<file path="src/rtl/dpram_if_pkg.sv">
// dpram_if_pkg: shared constants and response record for the block-RAM request bridge
package dpram_if_pkg;
  localparam int BYTE_LANES = 4;
  localparam int DATA_W = 8 * BYTE_LANES;
  localparam int DEF_VECTOR_LENGTH = 512;
  localparam int DEF_ADDR_WIDTH = 9;
  typedef struct packed {
    logic [DATA_W-1:0] rdata;
    logic err;
  } rsp_t;
endpackage

</file>
<file path="src/rtl/dpram_rsp_fifo.sv">
// dpram_rsp_fifo: synchronous response FIFO with wrapping pointers and occupancy count
module dpram_rsp_fifo
  import dpram_if_pkg::*;
#(
  parameter int DEPTH = 4,
  localparam int PW = $clog2(DEPTH)
) (
  input  logic        clk_i,
  input  logic        rst_i,
  input  logic        push,
  input  logic        pop,
  input  rsp_t        din,
  output rsp_t        dout,
  output logic [PW:0] count,
  output logic        full,
  output logic        empty
);
  rsp_t mem [DEPTH];
  logic [PW-1:0] wp, rp;
  assign full = count == (PW+1)'(DEPTH);
  assign empty = count == '0;
  assign dout = mem[rp];
  always_ff @(posedge clk_i) begin
    if (rst_i) begin
      wp <= '0;
      rp <= '0;
      count <= '0;
    end else begin
      wp <= wp + PW'(push);
      rp <= rp + PW'(pop);
      count <= count + (PW+1)'(push) - (PW+1)'(pop);
    end
  end
  always_ff @(posedge clk_i) begin
    if (push) mem[wp] <= din;
  end
endmodule

</file>
<file path="src/rtl/dpram_req_bridge.sv">
// dpram_req_bridge: request/response bridge onto a registered-read block-RAM port with credit-limited read buffering
module dpram_req_bridge
  import dpram_if_pkg::*;
#(
  parameter int VECTOR_LENGTH = DEF_VECTOR_LENGTH,
  parameter int ADDR_WIDTH = DEF_ADDR_WIDTH,
  parameter int WORD_WIDTH = DATA_W,
  parameter int FIFO_DEPTH = 4,
  localparam int CW = $clog2(FIFO_DEPTH) + 1
) (
  input  logic                  clk_i,
  input  logic                  rst_i,
  input  logic                  req_valid_i,
  output logic                  req_ready_o,
  input  logic                  req_we_i,
  input  logic [ADDR_WIDTH-1:0] req_addr_i,
  input  logic [WORD_WIDTH-1:0] req_wdata_i,
  input  logic [BYTE_LANES-1:0] req_be_i,
  output logic                  rsp_valid_o,
  input  logic                  rsp_ready_i,
  output logic [WORD_WIDTH-1:0] rsp_rdata_o,
  output logic                  rsp_err_o,
  output logic                  err_o,
  output logic                  mem_clke_o,
  output logic                  mem_re_o,
  output logic [ADDR_WIDTH-1:0] mem_raddr_o,
  output logic                  mem_we_o,
  output logic [ADDR_WIDTH-1:0] mem_waddr_o,
  output logic [WORD_WIDTH-1:0] mem_wdata_o,
  output logic [BYTE_LANES-1:0] mem_wbytemask_o,
  input  logic [WORD_WIDTH-1:0] mem_rdata_i
);
  logic inflight, inflight_err, in_range, wr_fire, rd_fire, push, pop, full, empty;
  logic [CW-1:0] count;
  logic [ADDR_WIDTH-1:0] raddr_q, waddr_q;
  logic [WORD_WIDTH-1:0] wdata_q;
  logic [BYTE_LANES-1:0] be_q;
  rsp_t head, din;
  assign in_range = 32'(req_addr_i) < 32'(VECTOR_LENGTH);
  assign req_ready_o = !rst_i && (req_we_i || ({1'b0, count} + (CW+1)'(inflight) < (CW+1)'(FIFO_DEPTH)));
  assign wr_fire = req_valid_i && req_ready_o && req_we_i;
  assign rd_fire = req_valid_i && req_ready_o && !req_we_i;
  assign mem_clke_o = !rst_i;
  assign mem_we_o = wr_fire && in_range;
  assign mem_re_o = rd_fire && in_range;
  assign mem_raddr_o = rd_fire ? req_addr_i : raddr_q;
  assign mem_waddr_o = wr_fire ? req_addr_i : waddr_q;
  assign mem_wdata_o = wr_fire ? req_wdata_i : wdata_q;
  assign mem_wbytemask_o = wr_fire ? req_be_i : be_q;
  assign push = inflight;
  assign din = '{rdata: inflight_err ? '0 : mem_rdata_i, err: inflight_err};
  assign rsp_valid_o = !empty;
  assign pop = rsp_valid_o && rsp_ready_i;
  assign rsp_rdata_o = empty ? '0 : head.rdata;
  assign rsp_err_o = !empty && head.err;
  dpram_rsp_fifo #(.DEPTH(FIFO_DEPTH)) u_fifo (
    .clk_i(clk_i),
    .rst_i(rst_i),
    .push(push),
    .pop(pop),
    .din(din),
    .dout(head),
    .count(count),
    .full(full),
    .empty(empty)
  );
  always_ff @(posedge clk_i) begin
    if (rst_i) begin
      inflight <= 1'b0;
      inflight_err <= 1'b0;
      err_o <= 1'b0;
      raddr_q <= '0;
      waddr_q <= '0;
      wdata_q <= '0;
      be_q <= '0;
    end else begin
      inflight <= rd_fire;
      inflight_err <= rd_fire && !in_range;
      if (wr_fire && !in_range) err_o <= 1'b1;
      if (rd_fire) raddr_q <= req_addr_i;
      if (wr_fire) begin
        waddr_q <= req_addr_i;
        wdata_q <= req_wdata_i;
        be_q <= req_be_i;
      end
    end
  end
  always_ff @(posedge clk_i) begin
    if (!rst_i) assert (!(push && full && !pop));
  end
endmodule

</file>
<file path="config.mk">
export PLATFORM = asap7
export DESIGN_NAME = dpram_req_bridge
export DESIGN_NICKNAME = d
export VERILOG_FILES = /design/src/rtl/dpram_if_pkg.sv /design/src/rtl/dpram_rsp_fifo.sv /design/src/rtl/dpram_req_bridge.sv
export SDC_FILE = /design/constraint.sdc
export NUM_CORES = 1
export LEC_CHECK = 0
export ABC_AREA = 1
export BUFFER_PORTS_ARGS = -buffer_cell BUFx4_ASAP7_75t_R
export CORE_MARGIN = 1
export CORE_UTILIZATION = 32
export CORNER = TC
export CTS_CLUSTER_SIZE = 8
export DETAILED_ROUTE_END_ITERATION = 6
export HOLD_SLACK_MARGIN = 15.0
export PLACE_DENSITY = 0.58
export REMOVE_ABC_BUFFERS = 1
export SYNTH_ARGS = -nofsm -noshare
export SYNTH_HDL_FRONTEND = slang
export SYNTH_SLANG_ARGS = --single-unit
</file>
<file path="constraint.sdc">
# times in ps, capacitances in fF
create_clock -name clk_i -period 315 [get_ports clk_i]
set_input_delay 15.75 -clock clk_i [delete_from_list [all_inputs] [get_ports clk_i]]
set_output_delay 15.75 -clock clk_i [all_outputs]
set_load 1 [all_outputs]
</file>
# After elaboration in Yosys (flattened, before gate mapping)
# Memories as Yosys holds them, arrays and structs flattened. A register that Yosys moved wholly into a read port is not among the register bits.
# Index checks and enable logic that the tools add are counted.
[classes]
add_sub_neg = 5
multipliers = 0
div = 0
order_cmp = 1
n_eq_ne = 0
n_shift = 0
mux = 8
n_bitwise = 0
reduce_logical = 11
[op_table]
columns = ["op", "n"]
rows = [
  ["32-bit two-way mux", 2],
  ["9-bit two-way mux", 2],
  ["1-bit logical AND", 5],
  ["2-bit by 1-bit adder with 2-bit output", 2],
  ["3-bit by 1-bit adder with 4-bit output", 1],
  ["4-bit by 3-bit less-than comparator with 1-bit output, second input constant", 1],
  ["4-bit two-way mux", 1],
  ["3-bit by 1-bit adder with 3-bit output", 1],
  ["1-bit zero test", 3],
  ["3-bit zero test", 1],
  ["3-bit by 1-bit subtractor with 3-bit output", 1],
  ["1-bit two-way mux", 2],
  ["2-bit two-way mux", 1],
  ["1-bit logical AND, second input constant", 1],
  ["1-bit logical OR", 1],
]
[word_totals]
ff_bits = 62
latchBits = 0
ramBits = 128
mem_bits_ro = 0
in_bits = 82
out_inout_bits = 93
wordCells = 34
memories = 1
[memory_table]
columns = ["name", "words", "word_bits", "read_ports", "rd_ports_with_merged_regs", "write_ports", "line", "rtl"]
rows = [
  ["u_fifo.mem", 4, 32, 1, 1, 1, "dpram_rsp_fifo.sv:18", "rsp_t mem [DEPTH];"],
]

# Logic depth before layout (Yosys ltp)
# Gate-level depths: netlist of run 1.
[logic_depth]
word_depth = 7
mapped_depth = 8
depth_no_buf = 7

# Cells and area by module
# A second synthesis of run 1 with hierarchy kept.
[hier_totals]
cells_unflattened = 1149
area_unflattened_um2 = 147.389
[modules_own_cells]
columns = ["mod", "n_inst", "cells_each", "area_per_inst_um2", "seq_area_each_um2"]
rows = [
  ["dpram_rsp_fifo", 1, 842, 107.353, 40.532],
  ["dpram_req_bridge", 1, 307, 40.037, 16.038],
]

# Least setup slack after synthesis of run 1
# Ideal clock, no wire load.
[synth_timing]
path_kind = "flip-flop to flip-flop"
start = "register u_fifo.count[1]"
end = "register u_fifo.count[1]"
setup_time_ps = 21.3
arrival_time_ps = 232.1
required_time_ps = 293.7
slack_ps = 61.6
stages_incl_launch_ff = 7
n_path_buf = 0
period_less_slack_ps = 253.4
cell_sequence = "DFFHQNx1 > AND2x2 > NAND2x1 > AND3x1 > INVx1 > FAx1 > NOR2x1"
[synth_via]
elab_chain_len = 4
elab_cells_between_ends = 5
classes_between = "2 x add/sub; 3 x reduce/logical"
[synth_rtl]
columns = ["item", "line", "rtl"]
rows = [
  ["start, declared", "dpram_rsp_fifo.sv:14", "output logic [PW:0] count,"],
  ["start signal, assigned", "dpram_rsp_fifo.sv:31", "count <= count + (PW+1)'(push) - (PW+1)'(pop);"],
  ["3-bit zero test", "dpram_rsp_fifo.sv:21", "assign empty = count == '0;"],
  ["1-bit zero test", "dpram_req_bridge.sv:52", "assign rsp_valid_o = !empty;"],
  ["net rsp_valid_o", "dpram_req_bridge.sv:19", "output logic rsp_valid_o,"],
  ["1-bit logical AND", "dpram_req_bridge.sv:53", "assign pop = rsp_valid_o && rsp_ready_i;"],
  ["3-bit by 1-bit subtractor with 3-bit output", "dpram_rsp_fifo.sv:31", ""],
]
# The timed path passes the listed nets, and every way through them passes these cells.
# A chain may end at the register's enable or synchronous reset.

# Worst setup path after layout of run 1
[layout_timing]
start = "register u_fifo.count[0]"
end = "output port mem_raddr_o[4]"
[layout_via]
elab_chain_len = 7
[layout_rtl]
columns = ["item", "line", "rtl"]
rows = [
  ["3-bit by 1-bit adder with 4-bit output", "dpram_req_bridge.sv:40", "assign req_ready_o = !rst_i && (req_we_i || ({1'b0, count} + (CW+1)'(inflight) < (CW+1)'(FIFO_DEPTH)));"],
  ["4-bit by 3-bit less-than comparator with 1-bit output", "dpram_req_bridge.sv:40", ""],
  ["1-bit logical OR", "dpram_req_bridge.sv:40", ""],
  ["1-bit logical AND", "dpram_req_bridge.sv:40", ""],
  ["1-bit logical AND (2 in series)", "dpram_req_bridge.sv:42", "assign rd_fire = req_valid_i && req_ready_o && !req_we_i;"],
  ["9-bit two-way mux", "n/a", ""],
  ["end, declared", "dpram_req_bridge.sv:26", "output logic [ADDR_WIDTH-1:0] mem_raddr_o,"],
]
# No other way between the ends.

==> flow_metrics.env, run 1 <==
export IMPL_yosysWarnings=1
export IMPL_setup_slack_ps=-8.14
export IMPL_fin_util_pct=45.8
export IMPL_diodes=0
export IMPL_p_leak_uw=0.180
export IMPL_cp_required_ps=299
export IMPL_drt_m2_wl_mm=1.26
export IMPL_path_cells="OAI21x1 -> AOI21x1 -> NAND2x2 -> OAI21x1 -> NAND2x1 -> BUFx4"
export IMPL_ir_drop_v=0.00553
export IMPL_avgSynthCellArea_um2=0.138
export IMPL_finalCriticalPeriod_ps=323
export IMPL_layout_cells_non_filler=1548
export IMPL_synthCells=907
export IMPL_detail_route_antenna_nets=0
export IMPL_initial_core_util_pct=32.6
export IMPL_io_buffers=172
export IMPL_path_depth=6
export IMPL_gp_congestion=0.549
export IMPL_power_density_mw_per_mm2=13700
export IMPL_place_hpwl_mm=1.72
export IMPL_synth_cell_types=29
export IMPL_firstDrtPassIters=4
export IMPL_dp_cells=1174
export IMPL_die_area_um2=473
export IMPL_drt_iter0_drc=214
export IMPL_cts_tree="done"
export IMPL_min_path_type="primary input to register"
export IMPL_route_detailed_drc=0
export IMPL_dr_wl_m3_mm=1.32
export IMPL_clock_path_buffers=2
export IMPL_hold_depth=6
export IMPL_synthAdderAreaFrac_pct=0.163
export IMPL_viasPerCell=6.15
export IMPL_grtUsageTotal_pct=7.48
export IMPL_arrival_ps=307
export IMPL_max_stage_delay_ps=68
export IMPL_synth_compound_area_share_pct=27.7
export IMPL_top_layer_used="M5"
export IMPL_die_x_um=21.8
export IMPL_wl_m4_um=338
export IMPL_p_total_uw=2410
export IMPL_crit_type="register to output pin"
export IMPL_violations="setup timing"
export IMPL_crit_fanout=5
export IMPL_ys_seq_area_share_pct=44.4
export IMPL_nNetsFinal=1474
export IMPL_hold_viol=0
export IMPL_synth_xor_area_share_pct=0.128
export IMPL_final_setup_skew_ps=5.58
export IMPL_syn_to_final_growth_pct=40.5
export IMPL_rsz0062_at_grt="yes"
export IMPL_vias=9525
export IMPL_h_tree_depth=4
export IMPL_core_um2=383
export IMPL_fin_crit_sh_pct=103
export IMPL_timing_slew_headroom_pct=26.3
export IMPL_drv_slew=0
export IMPL_setup_worst_path_start_class="register"
export IMPL_fmax_mhz=3090
export IMPL_end_kind="output pin"
export IMPL_clk_pin_slew_ps=18
export IMPL_clock_sinks=190
export IMPL_synth_simple_area_share_pct=20.9
export IMPL_netlist_area_um2=125
export IMPL_nFillCells=1831
export IMPL_rows=72
export IMPL_root_buffer="BUFx4"
export IMPL_grt_pass1_vias=8885
export IMPL_clkLatencyLatePin_ps=87
export IMPL_setup_tns_ps=-63.8
export IMPL_die_h_um=21.8
export IMPL_synth_comb_area_leader="compound AO/OA/AOI/OAI gates"
export IMPL_grt_max_degree=65
export IMPL_worst_path_buf_inv=1
export IMPL_grt_first_pass_wirelength_mm=4.55
export IMPL_critPathTopFamily="compound AO/OA/AOI/OAI gates"
export IMPL_cpMaxStageDelayCell="DFFHQNx1"
export IMPL_synth_seq_cells=190
export IMPL_cts_buffers=17
export IMPL_drive_gt1_share_pct=50.1
export IMPL_r2r_cells=9
export IMPL_wirelength_mm=2.96
export IMPL_wl_per_cell_um=1.91
export IMPL_worst_pin_slew_ps=236
export IMPL_drv_cap=0
export IMPL_overflow=0
export IMPL_pre_cts_slack_ps=53.8
export IMPL_io_pins=175
export IMPL_status="finished, violations left"
export IMPL_crit_path_frequent_cell="OAI21x1"
export IMPL_setup_viol=17
cells by family after synthesis:
logic type	Yosys count
XOR/XNOR	1
other	1
AO/OA/AOI/OAI	363
buffers and inverters	94
AND/OR/NAND/NOR	257
flip-flops	190
adder cells (fa/ha/maj)	1
power breakdown:
group | switching [uW] | internal, uW
sequential | 56.9 | 864
clock | 302 | 285
combinational | 390 | 510
total | 749 | 1660
synthesized netlist by cell type, drive strengths merged:
cell type | instances | share of area [%]
BUF | 72 | 5.9
NAND2 | 46 | 3.3
XOR2 | 1 | 0.13
NOR2 | 145 | 10
INV | 22 | 0.82
NAND3 | 9 | 1.2
AND2 | 47 | 5.3
FA | 1 | 0.16
NOR3 | 2 | 0.26
AOI21 | 45 | 4.2
OA21 | 35 | 2.9
AND3 | 7 | 0.58
TIELO | 1 | 0.035
OAI21 | 11 | 1.0
OR3 | 1 | 0.070
DFFHQN | 190 | 44
AO21 | 271 | 20
AOI211 | 1 | 0.14
final cells by class:
| class | instances | area (um2) | area share (%) |
|---|---|---|---|
| Timing Repair Buffer | 535 | 47.2 | 26.9 |
| Clock inverter | 13 | 2.27 | 1.30 |
| Multi-Input combinational cell | 623 | 61.3 | 34.9 |
| Clock buffer | 19 | 3.88 | 2.21 |
| Sequential cell | 190 | 55.4 | 31.6 |
| Tie cell | 2 | 0.0875 | 0.0499 |
| Inverter | 22 | 1.06 | 0.607 |
| Tap cell | 144 | 4.20 | 2.39 |
metal layers:
metal	GRT usage (%)	vias up
M2	17.2	5052
M7	0	-
M3	13.5	431
M4	4.81	57
M1	-	3985
M6	0	0
M5	1.35	0
through the flow:
step,hold WS (ps),cell area (um2)
global placement,51.4,142
finish,18.7,175
CTS,-27.0,169
global route,15.0,175
floorplan,10.5,118
detailed placement,51.6,142
state kept, by name, summed over array words and instances, names as in the netlist:
signal,cells
u_fifo.mem,128
raddr_q,9
waddr_q,9
wdata_q,32
u_fifo.count,3
u_fifo.wp,2
inflight,1
u_fifo.rp,2
be_q,4
cells in the final DEF (no fill, tap or decap), types with 2 or more instances in the layout:
cell	instances
BUFx2	326
AO21x1	226
DFFHQNx1	189
NOR2x1	144
BUFx4	137
AOI21x1	45
AO21x2	45
NAND2x1	44
AND2x4	44
BUFx4f	37
OA21x2	35
INVx1	19
BUFx3	19
BUFx10	16
OAI21x1	11
BUFx6f	10
NAND3x1	9
BUFx12f	7
AND3x1	6
INVx5	4
AND2x2	3
NAND2x2	3
CKINVDCx5p33	3
INVx4	2
NOR3x1	2
TIELOx1	2
INVx3	2
INVx8	2
tightest hold or removal path: stages:
cell      delay, ps
BUFx4            25
AOI21x1          13
AOI211x1         20
BUFx6f           22
NAND2x1          14
INVx1             8
path summary, 6_finish.rpt:
| path | to | startpoint | slack [ps] |
|---|---|---|---|
| worst max-delay path | mem_raddr_o[4] | u_fifo.count[0] | -8 |
| worst min-delay path | inflight | req_we_i | 19 |
| worst max register to register | u_fifo.mem[1][28] | inflight | 27 |
| worst min register to register | u_fifo.mem[3][31] | u_fifo.mem[3][31] | 65 |
what timing repair did:
item,CTS,global route
gates cloned,5,0
endpoints found under the setup margin,42,42
hold endpoints to repair,188,44
hold buffers,245,80
resized for setup,63,2
pin swaps,33,6
setup buffers,10,2
Note: power is estimated with default switching activity, not from simulation.
==> inputs of run 2 (changes only) <==
Settings changed: GPL_TIMING_DRIVEN set to 0.
==> flow_metrics.env, run 2 (synthesized netlist as in run 1, its figures left out) <==
export IMPL_timing_slew_headroom_pct=54.1
export IMPL_finalCriticalPeriod_ps=328
export IMPL_setup_slack_ps=-12.8
export IMPL_intPower_uw=1730
export IMPL_top_regs="u_fifo.mem x128, wdata_q x32"
export IMPL_gr_usage_m3_pct=16.4
export IMPL_largest_register_ffs=128
export IMPL_io_pins=175
export IMPL_syn_to_final_growth_pct=44.7
export IMPL_min_path_type="primary input to register"
export IMPL_p_seq_share_pct=36.8
export IMPL_detail_route_antenna_nets=0
export IMPL_drt_iter0_drc=134
export IMPL_fin_util_pct=47.2
export IMPL_p_switching_uw=781
export IMPL_place_hpwl_mm=1.75
export IMPL_switching_share_pct=31.1
export IMPL_nFillCells=1825
export IMPL_grt_util_m4_pct=4.85
export IMPL_die_h_um=21.8
export IMPL_vias=9809
export IMPL_grt_max_degree=53
export IMPL_ir_drop_v=0.00532
export IMPL_crit_type="register to output pin"
export IMPL_setup_worst_path_start_class="register"
export IMPL_wl_per_cell_um=2.12
export IMPL_drv_cap=0
export IMPL_cp_required_ps=299
export IMPL_grt_busiest_layer="M2"
export IMPL_crit_fanout=7
export IMPL_clock_path_buffers=2
export IMPL_endpoint="rsp_rdata_o[31]"
export IMPL_cp_startpoint="u_fifo.rp[1]"
export IMPL_arrival_ps=312
export IMPL_final_setup_skew_ps=5.15
export IMPL_grt_pass1_vias=9349
export IMPL_combPwrFrac_pct=38.8
export IMPL_clock_power_share_pct=24.4
export IMPL_clkLatencyLatePin_ps=87
export IMPL_setup_viol=39
export IMPL_gp_congestion=0.547
export IMPL_cts_buffers=17
export IMPL_use_m2_pct=18.5
export IMPL_grt_first_pass_wirelength_mm=5.04
export IMPL_rsz0062_at_grt="yes"
export IMPL_core_um2=383
export IMPL_h_tree_depth=4
export IMPL_drv_slew=0
export IMPL_fin_crit_sh_pct=104
export IMPL_drive_gt1_share_pct=51.4
export IMPL_end_kind="output pin"
export IMPL_regMostFlops="u_fifo.mem"
export IMPL_hold_viol=0
export IMPL_violations="setup timing"
export IMPL_rows=72
export IMPL_route_detailed_drc=0
export IMPL_grtUsageTotal_pct=8.44
export IMPL_r2r_start="inflight"
export IMPL_reg2reg_to="u_fifo.mem[2][18]"
export IMPL_final_common_cell="BUFx2"
export IMPL_fmax_mhz=3050
export IMPL_overflow=0
export IMPL_initial_core_util_pct=32.6
export IMPL_mostFrequentLayoutCells="BUFx2, AO21x1, DFFHQNx1"
export IMPL_diodes=0
export IMPL_firstDrtPassIters=3
export IMPL_cts_tree="done"
export IMPL_setup_tns_ps=-288
export IMPL_die_x_um=21.8
export IMPL_clk_pin_slew_ps=18
export IMPL_root_buffer="BUFx4"
export IMPL_r2r_cells=8
export IMPL_io_buffers=172
export IMPL_clock_sinks=190
export IMPL_worst_pin_slew_ps=147
export IMPL_rrSetupSlack_ps=9
export IMPL_nNetsFinal=1488
export IMPL_viasPerCell=6.28
export IMPL_p_leak_uw=0.195
export IMPL_wirelength_mm=3.32
export IMPL_die_area_um2=473
export IMPL_status="finished, violations left"
export IMPL_power_density_mw_per_mm2=13900
-- run 2: critical path, cell delays in order, from the launching register on --
cell and delay, ps:
DFFHQNx3 68, BUFx6f 23, INVx6 9, BUFx12f 18, BUFx12f 19, AO21x1 22, AO21x1 23, AOI21x1 16
BUFx4f 23
-- run 2: area by class of cell --
class	instances	area, um2	share of cell area, %
Sequential cell	190	55.5	30.7
Multi-Input combinational cell	627	62.3	34.5
Clock inverter	10	1.33	0.734
Tap cell	144	4.20	2.32
Timing Repair inverter	3	0.335	0.186
Clock buffer	22	4.49	2.49
Tie cell	2	0.0875	0.0484
Timing Repair Buffer	542	50.9	28.2
Inverter	22	1.56	0.863
-- run 2: worst min-delay path by stage --
| stage | from | endpoint | slack [ps] | cells after the start |
|---|---|---|---|---|
| after floorplan | rst_i | raddr_q[0] | 10 | 1 |
| after global placement | mem_rdata_i[25] | u_fifo.mem[1][25] | 51 | 2 |
| after detailed placement | mem_rdata_i[25] | u_fifo.mem[2][25] | 51 | 2 |
| after CTS | req_wdata_i[22] | wdata_q[22] | -26 | 3 |
| after global routing | req_valid_i | raddr_q[1] | 15 | 6 |
| final | req_valid_i | raddr_q[1] | 21 | 6 |
-- run 2: power by group through the flow --
stage                     combinational (uW)  clock, uW  sequential (uW)
after global routing                    1020        639              927
after floorplan                          464          0              968
after detailed placement                 742          0              967
final                                    975        612              923
after CTS                                971        618              924
after global placement                   702          0              983
-- run 2: repair_timing --
| action | in CTS | in global routing |
|---|---|---|
| pin swaps | 28 | 17 |
| setup endpoints to repair | 143 | 126 |
| gates cloned | 18 | 1 |
| setup buffers | 34 | 6 |
| endpoints found under the hold margin | 188 | 30 |
| hold buffers | 253 | 51 |
| gates resized for setup | 101 | 15 |
-- run 2: metrics by stage --
| stage | hold slack [ps] | power (uW) | std cells | area [um2] | worst slack [ps] |
|---|---|---|---|---|---|
| after floorplan | 10.5 | 1430 | 836 | 118 | -232 |
| after global placement | 51.4 | 1680 | 1152 | 139 | -504 |
| after detailed placement | 51.5 | 1710 | 1171 | 143 | -163 |
| after CTS | -26.3 | 2510 | 1508 | 176 | -25.0 |
| after global routing | 15.5 | 2590 | 1562 | 181 | -28.2 |
| final | 20.6 | 2510 | 1562 | 181 | -12.8 |
-- run 2: layer usage --
metal / wire length [um] / up-vias
M3: 1550 / 473
M6: 0 / 0
M2: 1330 / 5255
M5: 51 / 2
M1: - / 4019
M7: 0 / -
M4: 381 / 60
